The PDK used here is IHP SG13G2 with a modified .lib file: the timing, capacitance and power values were changed, while the .lef, .gds and wire RC files are unchanged. All results below are for the modified .lib, and differ from what the original PDK gives.

$ cat config.mk
export PLATFORM = ihp-sg13g2
export DESIGN_NAME = uart_tx_frame
export DESIGN_NICKNAME = d
export VERILOG_FILES = /design/src/rtl/uart_tx_frame.sv
export SDC_FILE = /design/constraint.sdc
export NUM_CORES = 1
export LEC_CHECK = 0
export ABC_AREA = 1
export BUFFER_PORTS_ARGS = -buffer_cell sg13g2_buf_2
export CORE_MARGIN = 18
export CORE_UTILIZATION = 60
export DETAILED_ROUTE_END_ITERATION = 8
export GPL_TIMING_DRIVEN = 1
export HOLD_SLACK_MARGIN = 0.05
export LIB_FILES = /design/modified/sg13g2_stdcell_typ_1p20V_25C.lib
export MAX_ROUTING_LAYER = Metal4
export PLACE_DENSITY = 0.82
export REMOVE_ABC_BUFFERS = 1
export SYNTH_ARGS = -nofsm -noshare
export SYNTH_HDL_FRONTEND = slang
export SYNTH_SLANG_ARGS = --single-unit
$ cat constraint.sdc
create_clock -name clk -period 2.42 [get_ports clk]
set_clock_uncertainty 0.05 [all_clocks]
set_input_delay 0.363 -clock clk [delete_from_list [all_inputs] [get_ports clk]]
set_output_delay 0.363 -clock clk [all_outputs]
set_load 0.02 [all_outputs]
$ cat src/rtl/uart_tx_frame.sv
// UART transmitter: serialises one latched byte as start, 8 data bits LSB first,
// optional parity and one stop bit, each bit lasting prescale clock cycles.
module uart_tx_frame #(
    parameter int DATA_WIDTH     = 8,
    parameter int PRESCALE_WIDTH = 6
) (
    input  logic                      clk,
    input  logic                      rst,
    input  logic [DATA_WIDTH-1:0]     p_data,
    input  logic                      data_valid,
    input  logic                      par_en,
    input  logic                      par_typ,
    input  logic [PRESCALE_WIDTH-1:0] prescale,
    output logic                      tx_out,
    output logic                      busy
);

    localparam int IDX_W = $clog2(DATA_WIDTH);
    localparam logic [IDX_W-1:0] LAST_IDX = IDX_W'(DATA_WIDTH - 1);

    typedef enum logic [2:0] {
        ST_IDLE   = 3'd0,
        ST_START  = 3'd1,
        ST_DATA   = 3'd2,
        ST_PARITY = 3'd3,
        ST_STOP   = 3'd4
    } state_t;

    // Parity over the data byte; odd=1 flips it so data plus parity has an odd count of ones.
    function automatic logic parity_bit(input logic [DATA_WIDTH-1:0] data, input logic odd);
        return (^data) ^ odd;
    endfunction

    state_t                    state_r;
    logic [PRESCALE_WIDTH-1:0] cnt_r;
    logic [IDX_W-1:0]          bit_idx_r;
    logic [DATA_WIDTH-1:0]     data_r;
    logic                      par_en_r;
    logic                      par_typ_r;
    logic [PRESCALE_WIDTH-1:0] prescale_r;

    logic                      bit_end_s;
    logic [IDX_W-1:0]          next_idx_s;

    // Bit-period boundary and index of the next data bit to drive.
    always_comb begin
        bit_end_s  = (cnt_r == (prescale_r - PRESCALE_WIDTH'(1)));
        next_idx_s = bit_idx_r + IDX_W'(1);
    end

    // Frame sequencer; tx_out and busy are set one edge ahead so they stay registered.
    always_ff @(posedge clk) begin
        if (rst) begin
            state_r    <= ST_IDLE;
            cnt_r      <= '0;
            bit_idx_r  <= '0;
            data_r     <= '0;
            par_en_r   <= 1'b0;
            par_typ_r  <= 1'b0;
            prescale_r <= '0;
            tx_out     <= 1'b1;
            busy       <= 1'b0;
        end else begin
            case (state_r)
                ST_IDLE: begin
                    cnt_r     <= '0;
                    bit_idx_r <= '0;
                    if (data_valid) begin
                        data_r     <= p_data;
                        par_en_r   <= par_en;
                        par_typ_r  <= par_typ;
                        prescale_r <= prescale;
                        state_r    <= ST_START;
                        tx_out     <= 1'b0;
                        busy       <= 1'b1;
                    end else begin
                        tx_out <= 1'b1;
                        busy   <= 1'b0;
                    end
                end

                ST_START: begin
                    if (bit_end_s) begin
                        cnt_r     <= '0;
                        bit_idx_r <= '0;
                        state_r   <= ST_DATA;
                        tx_out    <= data_r[0];
                    end else begin
                        cnt_r <= cnt_r + PRESCALE_WIDTH'(1);
                    end
                end

                ST_DATA: begin
                    if (bit_end_s) begin
                        cnt_r <= '0;
                        if (bit_idx_r == LAST_IDX) begin
                            bit_idx_r <= '0;
                            if (par_en_r) begin
                                state_r <= ST_PARITY;
                                tx_out  <= parity_bit(data_r, par_typ_r);
                            end else begin
                                state_r <= ST_STOP;
                                tx_out  <= 1'b1;
                            end
                        end else begin
                            bit_idx_r <= next_idx_s;
                            tx_out    <= data_r[next_idx_s];
                        end
                    end else begin
                        cnt_r <= cnt_r + PRESCALE_WIDTH'(1);
                    end
                end

                ST_PARITY: begin
                    if (bit_end_s) begin
                        cnt_r   <= '0;
                        state_r <= ST_STOP;
                        tx_out  <= 1'b1;
                    end else begin
                        cnt_r <= cnt_r + PRESCALE_WIDTH'(1);
                    end
                end

                ST_STOP: begin
                    if (bit_end_s) begin
                        cnt_r   <= '0;
                        state_r <= ST_IDLE;
                        tx_out  <= 1'b1;
                        busy    <= 1'b0;
                    end else begin
                        cnt_r <= cnt_r + PRESCALE_WIDTH'(1);
                    end
                end

                default: begin
                    state_r   <= ST_IDLE;
                    cnt_r     <= '0;
                    bit_idx_r <= '0;
                    tx_out    <= 1'b1;
                    busy      <= 1'b0;
                end
            endcase
        end
    end

endmodule

$ cat ihp-sg13g2_excerpts/config.mk
# Some lines of ihp-sg13g2/config.mk
# The design's config.mk overrides what is set with ?=.
export DONT_USE_CELLS += \
sg13g2_lgcp_1 \
sg13g2_sighold \
sg13g2_slgcp_1 \
sg13g2_dfrbp_2
export CORE_MARGIN ?= 17.5
export PLACE_DENSITY ?= 0.65
export MIN_ROUTING_LAYER    ?= Metal2
export MAX_ROUTING_LAYER    ?= Metal5
$ cat ihp-sg13g2_excerpts/tech.lef
# Some lines of ihp-sg13g2/lef/sg13g2_tech.lef
LAYER Metal2
  TYPE ROUTING ;
  DIRECTION VERTICAL ;
  PITCH 0.48 ;
  WIDTH 0.20 ;
END Metal2
LAYER Metal3
  TYPE ROUTING ;
  DIRECTION HORIZONTAL ;
  PITCH 0.42 ;
  WIDTH 0.20 ;
END Metal3
LAYER Metal4
  TYPE ROUTING ;
  DIRECTION VERTICAL ;
  PITCH 0.48 ;
  WIDTH 0.20 ;
END Metal4
LAYER Metal5
  TYPE ROUTING ;
  DIRECTION HORIZONTAL ;
  PITCH 0.42 ;
  WIDTH 0.20 ;
END Metal5
# Some lines of ihp-sg13g2/lef/sg13g2_stdcell.lef
SITE CoreSite
  CLASS CORE ;
  SIZE 0.48 BY 3.78 ;
END CoreSite
$ cat ihp-sg13g2_excerpts/setRC.tcl
# Some lines of ihp-sg13g2/setRC.tcl
# kohm/um and pF/um, for estimates until the routed wires are extracted.
set_layer_rc -layer Metal2 -resistance 2.53519E-03 -capacitance 1.69121E-04
set_layer_rc -layer Metal3 -resistance 1.54329E-03 -capacitance 1.82832E-04
set_layer_rc -layer Metal4 -resistance 6.31424E-04 -capacitance 1.66454E-04
set_layer_rc -layer Metal5 -resistance 6.84051E-04 -capacitance 8.57431E-05
set_wire_rc -signal -resistance 2.07259E-03 -capacitance 1.73072E-04
set_wire_rc -clock -resistance 2.48603E-03 -capacitance 1.44812E-04
$ cat ihp-sg13g2_excerpts/modified/cells.lib
/* modified .lib (not the original values) */
/* Excerpt of the modified library that the flow read. It holds, for a selection of cell families,
   the type with the most instances after synthesis (run 1). Some cells of the worst setup path
   after layout (run 1) are included. Some of that path's arcs have their delay table, with only the
   index points near the path's slews and loads. Of an arc's conditions, only those that set its
   delay on the path are kept. The other tables are samples, cut to their first index points. Other
   cells, attributes and tables are omitted. */
/* /design/modified/sg13g2_stdcell_typ_1p20V_25C.lib (modified) */
library (sg13g2_stdcell_typ_1p20V_25C) {
  delay_model : table_lookup;
  capacitive_load_unit (1,pf);
  leakage_power_unit : "1pW";
  time_unit : "1ns";
  voltage_unit : "1V";
  nom_voltage : 1.2;
  power_lut_template (POWER_7x7ds1) {
    variable_1 : input_transition_time;
    variable_2 : total_output_net_capacitance;
  }
  lu_table_template (TIMING_DELAY_7x7ds1) {
    variable_1 : input_net_transition;
    variable_2 : total_output_net_capacitance;
  }
  power_lut_template (passive_POWER_7x1ds1) {
    variable_1 : input_transition_time;
  }
  cell (sg13g2_a21oi_1) {
    area : 9.072;
    cell_leakage_power : 247.27;
    pin (Y) {
      direction : "output";
      function : "!((A1*A2)+B1)";
      max_capacitance : 0.3;
      timing () {
        related_pin : "B1";
        timing_sense : negative_unate;
        timing_type : combinational;
        when : "(A1 * !A2)";
        cell_fall (TIMING_DELAY_7x7ds1) {
          index_1 ("0.0966, 0.174");
          index_2 ("0.001, 0.0234");
          values ( \
            "0.0713586, 0.195247", \
            "0.0901407, 0.251131" \
          );
        }
      }
    }
    pin (A1) {
      direction : "input";
      capacitance : 0.0030742;
    }
    pin (A2) {
      direction : "input";
      capacitance : 0.00311048;
    }
    pin (B1) {
      direction : "input";
      capacitance : 0.00293586;
    }
  }
  cell (sg13g2_buf_1) {
    area : 7.2576;
    cell_leakage_power : 188.642;
    pin (X) {
      direction : "output";
      function : "A";
      max_capacitance : 0.3;
    }
    pin (A) {
      direction : "input";
      capacitance : 0.00212759;
    }
  }
  cell (sg13g2_buf_2) {
    area : 9.072;
    pin (X) {
      direction : "output";
      function : "A";
      max_capacitance : 0.6;
      timing () {
        related_pin : "A";
        timing_sense : positive_unate;
        timing_type : combinational;
        cell_fall (TIMING_DELAY_7x7ds1) {
          index_1 ("0.0966, 0.174, 0.3294");
          index_2 ("0.001, 0.0468");
          values ( \
            "0.13626, 0.224209", \
            "0.169655, 0.26027", \
            "0.216768, 0.314044" \
          );
        }
      }
    }
    pin (A) {
      direction : "input";
      capacitance : 0.0024621;
    }
  }
  cell (sg13g2_dfrbpq_1) {
    area : 48.9888;
    cell_leakage_power : 730.038;
    pin (Q) {
      direction : "output";
      function : "IQ";
      max_capacitance : 0.3;
      timing () {
        related_pin : "CLK";
        timing_sense : non_unate;
        timing_type : rising_edge;
        cell_fall (TIMING_DELAY_7x7ds1) {
          index_1 ("0.0186, 0.0966, 0.174");
          index_2 ("0.001, 0.0234, 0.039");
          values ( \
            "0.157371, 0.2133, 0.248606", \
            "0.195732, 0.25179, 0.287235", \
            "0.221521, 0.277549, 0.312955" \
          );
        }
      }
    }
    pin (CLK) {
      direction : "input";
      capacitance : 0.00265889;
      internal_power () {
        rise_power (passive_POWER_7x1ds1) {
          index_1 ("0.0186, 0.0966, 0.174");
          values ( \
            "0.00894791, 0.00863501, 0.00865639" \
          );
        }
      }
    }
    pin (D) {
      direction : "input";
      capacitance : 0.00136284;
    }
    pin (RESET_B) {
      direction : "input";
      capacitance : 0.00488319;
    }
    ff (IQ,IQN) {
      clear : "RESET_B'";
      clocked_on : "CLK";
      next_state : "D";
    }
  }
  cell (sg13g2_inv_1) {
    area : 5.4432;
    cell_leakage_power : 139.867;
    pin (Y) {
      direction : "output";
      function : "!(A)";
      max_capacitance : 0.3;
      timing () {
        related_pin : "A";
        timing_sense : negative_unate;
        timing_type : combinational;
        cell_rise (TIMING_DELAY_7x7ds1) {
          index_1 ("0.0186, 0.0966");
          index_2 ("0.001, 0.0234, 0.039");
          values ( \
            "0.0302301, 0.124798, 0.188361", \
            "0.0585551, 0.187247, 0.253343" \
          );
        }
      }
    }
    pin (A) {
      direction : "input";
      capacitance : 0.00220794;
    }
  }
  cell (sg13g2_nand2_1) {
    area : 7.2576;
    cell_leakage_power : 191.74;
    pin (Y) {
      direction : "output";
      function : "!(A*B)";
      max_capacitance : 0.3;
      internal_power () {
        related_pin : "B";
        rise_power (POWER_7x7ds1) {
          index_1 ("0.0186, 0.0966, 0.174");
          index_2 ("0.001, 0.0234, 0.039");
          values ( \
            "0.00222505, 0.00239335, 0.00236519", \
            "0.00205104, 0.00223807, 0.002244", \
            "0.00218375, 0.00216773, 0.00221006" \
          );
        }
      }
    }
    pin (A) {
      direction : "input";
      capacitance : 0.00291479;
    }
    pin (B) {
      direction : "input";
      capacitance : 0.0030079;
    }
  }
  cell (sg13g2_nand3_1) {
    area : 9.072;
    pin (Y) {
      direction : "output";
      function : "!(A*B*C)";
      max_capacitance : 0.3;
      timing () {
        related_pin : "A";
        timing_sense : negative_unate;
        timing_type : combinational;
        cell_fall (TIMING_DELAY_7x7ds1) {
          index_1 ("0.0966, 0.174, 0.3294");
          index_2 ("0.001, 0.0234");
          values ( \
            "0.0846931, 0.264839", \
            "0.104473, 0.307841", \
            "0.131938, 0.379673" \
          );
        }
      }
    }
    pin (A) {
      direction : "input";
      capacitance : 0.00290857;
    }
    pin (B) {
      direction : "input";
      capacitance : 0.00303958;
    }
    pin (C) {
      direction : "input";
      capacitance : 0.00300896;
    }
  }
  cell (sg13g2_nor2_1) {
    area : 7.2576;
    cell_leakage_power : 129.361;
    pin (Y) {
      direction : "output";
      function : "!(A+B)";
      max_capacitance : 0.3;
      timing () {
        related_pin : "A";
        timing_sense : negative_unate;
        timing_type : combinational;
        cell_rise (TIMING_DELAY_7x7ds1) {
          index_1 ("0.0186, 0.0966");
          index_2 ("0.001, 0.0234");
          values ( \
            "0.0574686, 0.236896", \
            "0.0898865, 0.279535" \
          );
        }
      }
      internal_power () {
        related_pin : "B";
        rise_power (POWER_7x7ds1) {
          index_1 ("0.0186, 0.0966, 0.174");
          index_2 ("0.001, 0.0234");
          values ( \
            "0.00184645, 0.0021918", \
            "0.00177749, 0.00198243", \
            "0.00190487, 0.00196415" \
          );
        }
      }
    }
    pin (A) {
      direction : "input";
      capacitance : 0.00261498;
    }
    pin (B) {
      direction : "input";
      capacitance : 0.00251039;
    }
  }
  cell (sg13g2_o21ai_1) {
    area : 9.072;
    cell_leakage_power : 263.411;
    pin (Y) {
      direction : "output";
      function : "!((A1+A2)*B1)";
      max_capacitance : 0.3;
      timing () {
        related_pin : "A2";
        timing_sense : negative_unate;
        timing_type : combinational;
        cell_rise (TIMING_DELAY_7x7ds1) {
          index_1 ("0.0966, 0.174");
          index_2 ("0.001, 0.0234");
          values ( \
            "0.134483, 0.385548", \
            "0.166069, 0.438796" \
          );
        }
      }
    }
    pin (A1) {
      direction : "input";
      capacitance : 0.00252866;
    }
    pin (A2) {
      direction : "input";
      capacitance : 0.00250545;
    }
    pin (B1) {
      direction : "input";
      capacitance : 0.00240722;
    }
  }
  cell (sg13g2_tiehi) {
    area : 7.2576;
    cell_leakage_power : 123.1;
    pin (L_HI) {
      direction : "output";
      function : "1";
    }
  }
  cell (sg13g2_xnor2_1) {
    area : 14.5152;
    cell_leakage_power : 262.935;
    pin (Y) {
      direction : "output";
      function : "!(A^B)";
      max_capacitance : 0.3;
      timing () {
        related_pin : "A";
        timing_sense : non_unate;
        timing_type : combinational;
        cell_rise (TIMING_DELAY_7x7ds1) {
          index_1 ("0.0186, 0.0966, 0.174");
          index_2 ("0.001, 0.0234, 0.039");
          values ( \
            "0.0603797, 0.206921, 0.306745", \
            "0.090951, 0.242627, 0.342856", \
            "0.109942, 0.273467, 0.374562" \
          );
        }
      }
    }
    pin (A) {
      direction : "input";
      capacitance : 0.004385;
    }
    pin (B) {
      direction : "input";
      capacitance : 0.00396888;
    }
  }
}
The following results are with the modified .lib, not the original.
# The excerpt's cells in the synthesized netlist (run 1)
synth_cells_by_type:
  columns: ["cell", "n", "area_um2"]
  rows:
  - ["nand2_1", 35, 254.0]
  - ["inv_1", 35, 190.5]
  - ["nor2_1", 33, 239.5]
  - ["dfrbpq_1", 30, 1469.7]
  - ["o21ai_1", 21, 190.5]
  - ["a21oi_1", 18, 163.3]
  - ["xnor2_1", 15, 217.7]
  - ["nand3_1", 11, 99.8]
  - ["buf_1", 4, 29.0]
  - ["buf_2", 1, 9.1]
  - ["tiehi", 1, 7.3]
  - ["types not in the excerpt (10)", 30, 308.4]
  - ["all cells", 234, 3178.8]

# Worst setup path after layout (run 1), arc by arc
# Loads are pin plus wire capacitance. Wire resistance can move a delay away from a plain table lookup.
layout_path_start:
  path_type: "register to register"
  launch_clk_at_ns: 0.3146
layout_path_arcs:
  columns: ["cell", "pins", "edges", "input_wire_delay_ns", "input_transition_ns", "output_load_pF", "cell_delay_ns"]
  rows:
  - ["dfrbpq_1", "CLK to Q", "rise to fall", 0.0000, 0.0519, 0.0191, 0.2186]
  - ["nor2_1", "A to Y", "fall to rise", 0.0003, 0.0676, 0.0166, 0.2069]
  - ["nand3_1", "A to Y", "rise to fall", 0.0002, 0.2093, 0.0052, 0.1503]
  - ["buf_1", "A to X", "fall to fall", 0.0000, 0.1157, 0.0242, 0.2086]
  - ["buf_2", "A to X", "fall to fall", 0.0002, 0.1144, 0.0323, 0.2041]
  - ["buf_1", "A to X", "fall to fall", 0.0004, 0.0881, 0.0251, 0.1989]
  - ["o21ai_1", "A2 to Y", "fall to rise", 0.0001, 0.1178, 0.0057, 0.1969]
  - ["a21oi_1", "B1 to Y", "rise to fall", 0.0001, 0.1566, 0.0042, 0.1078]
layout_capture:
  arrival_time_ns: 1.8082
  required_ns: 2.5446
  slack_ns: 0.7364

The following results are with the modified .lib, not the original.
==> run metrics, run 1 <==
CP Class=reg -> reg; Inserted Clock Buffers=9; PD cells=405 nW/µm²; Worst Hold Class=in -> reg; share of cells above drive strength 1=14.9%; WL Metal4=131 µm; Syn. warnings=1; routed vias=1462; simple-gate share of the synthesized area=26.8%; worst-skew pair later-pin latency=320 ps; maximum VDD drop=0.00445 V; final WL=4690 µm; RSZ-0062 raised after global routing=no; Buffers on Ports=20; post-route ant nets=0; status=complete, no violations; Hold Worst Slack=169 ps; wire per inst=15.8 µm; drt initial violations=52; compound-gate portion of the synthesized area=11.5%; FP Rows=19; Syn Area/Cell=13.6 µm²; largest net degree at the start of global routing=9; DRC=0; max-slew violation count=0; IO Pins=21; TNS Setup=0 ps; filler instances=284; Placer Congestion=0.560; Clock transition at path regs=50 ps; Syn Inst Count=234; Slew @ Worst Pin=312 ps; max-fanout violation count=0; GRT Util Overall=8.67%; area grow syn2layout=17.0%; Seq/Total Area, Yosys=46.2%; WP data required=2540 ps; Metal3 wire len=1810 µm; grt ovf=0; first-pass GRT wire length=8200 µm; Metal2 WL=2750 µm; area of the mapped netlist=3180 µm²; hold_buf cts=0; Startpoint Class=flip-flop; flop2flop setup slack=740 ps; Chip Width=109 µm; CP max FO=8; fraction of synthesized area in multiplexers=0%; Die Y=109 µm; Initial Util=61.1%; Worst slew margin=87.5%; Via density=4.94; XOR/XNOR Fraction of Synth Area=6.85%; Hold Violations, Final=0; post-synth cell types=21; most frequent cells in the layout=35 x inv_1, 35 x nand2_1, 33 x nor2_1; total power=1.51 mW; #FFs+latches synth=30; min Tclk post-route=1680 ps; TritonRoute pass-1 iters=4; vias in the first global route=1526; FMAX=594 MHz; crit path DAT=1810 ps; # resized after CTS=0; LEAKAGE=206 nW; n_diodes=0; NumNets Final=315; initial antenna violation count=0; CTS tree=done; postcts setup bufs=0; crit path capture type=flip-flop; CORE AREA=5210 µm²; part of the cycle the worst path needs=69.6%; Clock Sinks=30; max-cap violations=0; number of H-tree levels=3; Finish-stage setup viols=0; CTS root buffer=buf_4; die area=11800 µm²; Tap Cells=0; Max Root-Sink Buffers=2; DP HPWL=3730 µm; main combinational cell family by area after synthesis=simple AND/OR/NAND/NOR gates
## metrics by stage
step	setup slack [ps]	utilization (%)	instances	instance area, µm²
5_1_grt	576	71.4	296	3720
2_1_floorplan	484	-	257	3330
3_5_place_dp	754	68.6	285	3570
4_1_cts	745	71.4	296	3720
3_3_place_gp	861	68.6	285	3570
6_report	736	71.4	296	3720
## cells in the mapped netlist
cell type,count,share of area (%)
a21oi_1,18,5.1
a22oi_1,1,0.34
buf_1,4,0.91
buf_2,1,0.29
buf_8,1,0.74
dfrbpq_1,30,46
inv_1,35,6.0
inv_2,2,0.46
nand2_1,35,8.0
nand2_2,6,2.1
nand2b_1,3,0.86
nand3_1,11,3.1
nand3b_1,1,0.40
nor2_1,33,7.5
nor2_2,3,1.0
nor2b_1,4,1.1
nor2b_2,1,0.40
nor3_1,8,2.3
o21ai_1,21,6.0
tiehi,1,0.23
xnor2_1,15,6.8
## cells by family (layout without fill, tap and decap cells)
| kind of cell | count (synthesis) | in the layout |
|---|---|---|
| and+or+nand+nor | 105 | 105 |
| buffers and inverters | 43 | 76 |
| AOI/OAI and AO/OA | 40 | 40 |
| DFF | 30 | 30 |
| xor gates and xnor gates | 15 | 15 |
| other | 1 | 30 |
## registers in the layout, summed over array words and instances (netlist names)
| name | count |
|---|---|
| data_r | 8 |
| cnt_r | 6 |
| prescale_r | 6 |
| bit_idx_r | 3 |
| state_r | 3 |
| busy | 1 |
| par_en_r | 1 |
| par_typ_r | 1 |
| tx_out | 1 |
## final timing paths
kind,start,end,depth (start not counted)
worst max-delay path,state_r[0],prescale_r[0],7
worst min-delay path,rst,bit_idx_r[2],2
worst max register to register,state_r[0],prescale_r[0],7
worst min register to register,cnt_r[0],cnt_r[0],1
## area by class of cell
type                       instances  area [µm²]  area share [%]
sequential                        30        1470            39.5
multi-input combinational        160        1440            38.6
timing repair buffer              28         241            6.49
tie                               30         218            5.86
inverter                          37         205            5.51
clock buffer                      11         149            4.00
## layer usage
layer	global-route usage (%)	part of all wire, %	vias to the layer above
Metal3	8.92	39	24
Metal1	-	-	847
Metal5	-	0	-
Metal2	17.0	59	591
Metal4	0	2.8	0
## worst max-delay path, cell delays in order (launching register included)
cell and delay (ps):
dfrbpq_1 220, nor2_1 210, nand3_1 150, buf_1 210, buf_2 200, buf_1 200
o21ai_1 200, a21oi_1 110
## power by group
group | total [mW] | internal, mW | switching [mW]
clock network | 0.240 | 0.128 | 0.112
logic | 0.521 | 0.213 | 0.307
registers | 0.745 | 0.685 | 0.0598
Note: power is estimated with default switching activity, not from simulation.
==> run 2, diff against run 1 <==
Settings changed: ABC_AREA 1 to 0, CORE_UTILIZATION 60 to 59, PLACE_DENSITY 0.82 to 0.81.
Clock period 2.42 ns to 1.8 ns, I/O delays scaled along.
The following results are with the modified .lib, not the original.
==> run metrics, run 2 <==
worst-skew pair later-pin latency=310 ps; hold path cells=3; drt initial violations=107; Syn. warnings=1; area of the mapped netlist=3290 µm²; total power=1.23 mW; FF-to-FF End=bit_idx_r[1]; Startpoint Class=flip-flop; CTS tree=done; r2r worst-path depth=9; Hold EP=data_r[7]; number of H-tree levels=3; Slew @ Worst Pin=333 ps; GRT busiest layer=Metal2; first-pass GRT wire length=9370 µm; RSZ-0062 raised after global routing=yes; maximum VDD drop=0.00260 V; largest net degree at the start of global routing=9; final WL=5620 µm; Die Y=111 µm; NumNets Final=312; Worst Hold Class=in -> reg; Worst Hold Launch=p_data[7]; Cells after DPL=277; DP HPWL=4280 µm; max-fanout violation count=0; routed vias=1638; TNS Setup=-347 ps; GR Metal3 Demand/Resource=10.4%; share of cells above drive strength 1=18.8%; dpl ws=-128 ps; count leader, synth=nand2_1; Critical R2R Launch=prescale_r[1]; initial antenna violation count=0; Finish-stage setup viols=8; part of the cycle the worst path needs=105%; Via density=5.59; CORE AREA=5340 µm²; max-cap violations=0; n_diodes=0; Clock Sinks=30; share of the synthesized area in the top cell type=44.6%; Worst slew margin=86.7%; ys flop type=dfrbpq_1; PD cells=305 nW/µm²; final worst slack=-84.0 ps; cell taking the most area after synthesis=dfrbpq_1; WP data required=1940 ps; Buffers on Ports=20; Largest regs=data_r (8), cnt_r (6), prescale_r (6); FP Rows=19; max-slew violation count=0; LEAKAGE=199 nW; post-synth cell types=36; #FFs+latches synth=30; CP max FO=5; Inserted Clock Buffers=9; Clock transition at path regs=50 ps; Biggest register=data_r; area grow syn2layout=22.9%; Max Root-Sink Buffers=2; max reg flops=8; IO Pins=21; Chip Width=111 µm; Syn Inst Count=209; TritonRoute pass-1 iters=4; GR Layer Usage Metal4=0%; CP Class=reg -> reg; flop2flop setup slack=-80 ps; vias in the first global route=1635; Seq/Total Area, Yosys=44.6%; Hold Violations, Final=0; GRT Util Overall=9.57%; top cells by count, synth=38 x nand2_1, 30 x dfrbpq_1, 25 x a21oi_1; Tap Cells=0; grt ovf=0; DRC=0; top cells by area, synth=dfrbpq_1 45%, nand2_1 8.4%, a21oi_1 6.9%; FMAX=531 MHz; failing checks=negative setup slack; crit path capture type=flip-flop; Placer Congestion=0.636; post-route ant nets=0; wire per inst=19.2 µm; min Tclk post-route=1880 ps; CTS root buffer=buf_4; commonest non-fill, non-tap cell in the layout=nand2_1; Syn Area/Cell=15.8 µm²; most frequent cells in the layout=38 x nand2_1, 30 x tiehi, 30 x buf_1; Final Non-Filler Cells=293; die area=12300 µm²; grt Metal2 use=18.1%; crit path DAT=2020 ps; Initial Util=61.6%; status=complete, but fails checks
[run 2: per-layer routing]
| metal | vias to the layer above | wire (µm) |
|---|---|---|
| Metal2 | 725 | 2950 |
| Metal4 | 0 | 174 |
| Metal1 | 881 | - |
| Metal3 | 32 | 2490 |
| Metal5 | - | 0 |
[run 2: layout make-up]
type,instances,area [µm²]
Tie cell,30,218
Sequential cell,30,1480
Timing Repair Buffer,57,477
Multi-Input combinational cell,161,1700
Inverter,4,27.2
Fill cell,235,1300
Clock buffer,11,149
[run 2: how the worst max path moves through the flow]
stage,depth (start not counted),slack (ps),start,to
final,9,-80,prescale_r[1],bit_idx_r[1]
after global routing,9,-190,prescale_r[1],bit_idx_r[1]
after CTS,8,-100,prescale_r[1],bit_idx_r[1]
after detailed placement,9,-130,prescale_r[1],bit_idx_r[1]
after global placement,9,-60,prescale_r[0],bit_idx_r[1]
after floorplan,4,-140,state_r[0],tx_out
[run 2: logic make-up (layout without fill, tap and decap cells)]
logic type	after synthesis	in the layout	synth area share, %
and+or+nand+nor	98	98	26.9
DFF	30	30	44.6
AOI/OAI and AO/OA	38	38	11.6
other	1	30	0.220
buffers and inverters	17	72	4.52
xor gates and xnor gates	21	21	9.26
muxes	4	4	2.81
[run 2: what timing repair did]
item | 4_1_cts | 5_1_grt
pin swaps | 15 | 14
endpoints found under the setup margin | 14 | 14
hold buffers | 0 | 0
setup buffers | 3 | 2
gates resized for setup | 3 | 7
[run 2: critical path, cell delays in order, from the launching register on]
cell and delay [ps]:
dfrbpq_2 220, buf_1 110, xnor2_1 100, nand3b_1 130, a221oi_1 270, buf_2 210
nor2b_2 180, buf_2 180, o21ai_1 100, a21o_1 220
[run 2: where the power goes]
part	switching [mW]	internal (mW)
sequential	0.0151	0.754
combinational	0.0786	0.0689
clock	0.146	0.172
total	0.240	0.995
[run 2: metrics by stage]
step,instance area [µm²],utilization (%),hold slack (ps)
floorplan,3380,-,233
global placement,3820,71.4,299
detailed placement,3820,71.4,309
CTS,4010,75.0,133
global route,4050,75.7,119
finish,4050,75.7,145
==> run 3, diff against run 2 <==
Settings changed: GPL_TIMING_DRIVEN 1 to 0.
The following results are with the modified .lib, not the original.
==> run metrics, run 3 (same netlist as run 2, synthesis figures left out) <==
min Tclk post-route=1890 ps; Buffers on Ports=20; Finish-stage setup viols=14; TritonRoute pass-1 iters=4; IO Pins=21; LEAKAGE=193 nW; part of the cycle the worst path needs=105%; FMAX=529 MHz; PD cells=310 nW/µm²; FP Rows=19; die area=12300 µm²; r2r worst-path depth=8; Hold Violations, Final=0; CP max FO=6; max-fanout violation count=0; grt ovf=0; maximum VDD drop=0.00448 V; Tap Cells=0; Slew @ Worst Pin=268 ps; max-cap violations=0; max-slew violation count=0; Final Non-Filler Cells=289; Critical R2R Launch=prescale_r[1]; Worst Hold Launch=p_data[2]; Cells after DPL=263; first-pass GRT wire length=9890 µm; FF-to-FF End=bit_idx_r[2]; WP data required=1940 ps; slowest stage delay, CP=260 ps; TNS Setup=-738 ps; largest net degree at the start of global routing=9; CTS root buffer=buf_4; vias in the first global route=1669; flop2flop setup slack=-90 ps; CP startpoint=prescale_r[1]; Worst Hold Class=in -> reg; Finished Cell Area=4040 µm²; Critical Path Sink=bit_idx_r[2]; n_diodes=0; crit path DAT=2030 ps; drt initial violations=69; wire per inst=20.5 µm; Via density=5.65; status=complete, but fails checks; failing checks=negative setup slack; DP HPWL=4260 µm; crit-path cells=nor4_2 > and2_1 > a221oi_1 > buf_2 > nand2b_2 > buf_1 > a21oi_1 > a21oi_2; GRT Util Overall=10.2%; number of H-tree levels=3; Clock Sinks=30; CTS tree=done; Max Root-Sink Buffers=2; Chip Width=111 µm; hold_buf cts=0; final WL=5930 µm; RSZ-0062 raised after global routing=yes; most frequent cells in the layout=38 x nand2_1, 30 x tiehi, 29 x buf_2; Largest regs=data_r (8), cnt_r (6), prescale_r (6); CP max-delay cell=nor4_2; max reg flops=8; Hold Worst Slack=131 ps; commonest non-fill, non-tap cell in the layout=nand2_1; Biggest register=data_r; DRC=0; initial antenna violation count=0; Clock transition at path regs=60 ps; Inserted Clock Buffers=9; share of cells above drive strength 1=20.4%; CORE AREA=5340 µm²; Worst slew margin=89.3%; worst-skew pair later-pin latency=330 ps; post-route ant nets=0; Initial Util=61.6%; final worst slack=-89.4 ps; Die Y=111 µm; routed vias=1633; CP Class=reg -> reg; NumNets Final=308; Startpoint Class=flip-flop; area grow syn2layout=22.8%; crit path capture type=flip-flop; Placer Congestion=0.648; DP Area=3690 µm²
-- run 3: cell count changes in the layout (fill, tap and decap cells not counted), sizes merged --
cell	delta
buf	-4
-- run 3: layer usage --
| metal | routed length (µm) | vias to the layer above | GRT usage [%] |
|---|---|---|---|
| Metal1 | - | 874 | - |
| Metal5 | 0 | - | - |
| Metal3 | 2450 | 57 | 10.3 |
| Metal2 | 3140 | 702 | 19.9 |
| Metal4 | 341 | 0 | 0.394 |
-- run 3: power by group --
part	total (mW)	switching, mW	internal (mW)
logic	0.153	0.0807	0.0723
registers	0.769	0.0153	0.754
clock network	0.331	0.159	0.172
total	1.25	0.255	0.998
-- run 3: metrics by stage --
stage / util (%) / total power [mW] / setup slack (ps)
2_1_floorplan: - / 0.862 / -141
5_1_grt: 75.7 / 1.32 / -256
6_report: 75.7 / 1.25 / -89.4
3_3_place_gp: 66.7 / 0.899 / -773
3_5_place_dp: 69.1 / 0.911 / -504
4_1_cts: 74.6 / 1.25 / -120
-- run 3: worst min-delay path by stage --
stage | slack [ps] | depth (start not counted) | end
2_1_floorplan | 230 | 1 | cnt_r[0]
3_3_place_gp | 260 | 1 | cnt_r[0]
3_5_place_dp | 260 | 1 | cnt_r[0]
4_1_cts | 120 | 3 | data_r[2]
5_1_grt | 110 | 3 | prescale_r[1]
6_report | 130 | 3 | data_r[2]
-- run 3: worst max-delay path: cells and delay by family (launching register included) --
family                 cells  cell delay [ps]
flip-flops                 1              210
buffers and inverters      2              330
AO/OA/AOI/OAI              3              470
AND/OR/NAND/NOR            3              690
-- run 3: repair_timing --
| action | in CTS | in global routing |
|---|---|---|
| gates resized for setup | 11 | 7 |
| setup endpoints to repair | 30 | 30 |
| pin swaps | 12 | 14 |
| setup buffers | 14 | 3 |
-- run 3: final cells by class --
type                            count  area, µm²
Multi-Input combinational cell    161       1690
Sequential cell                    30       1480
Fill cell                         257       1300
Timing Repair Buffer               53        481
Tie cell                           30        218
Clock buffer                       11        149
Inverter                            4       27.2
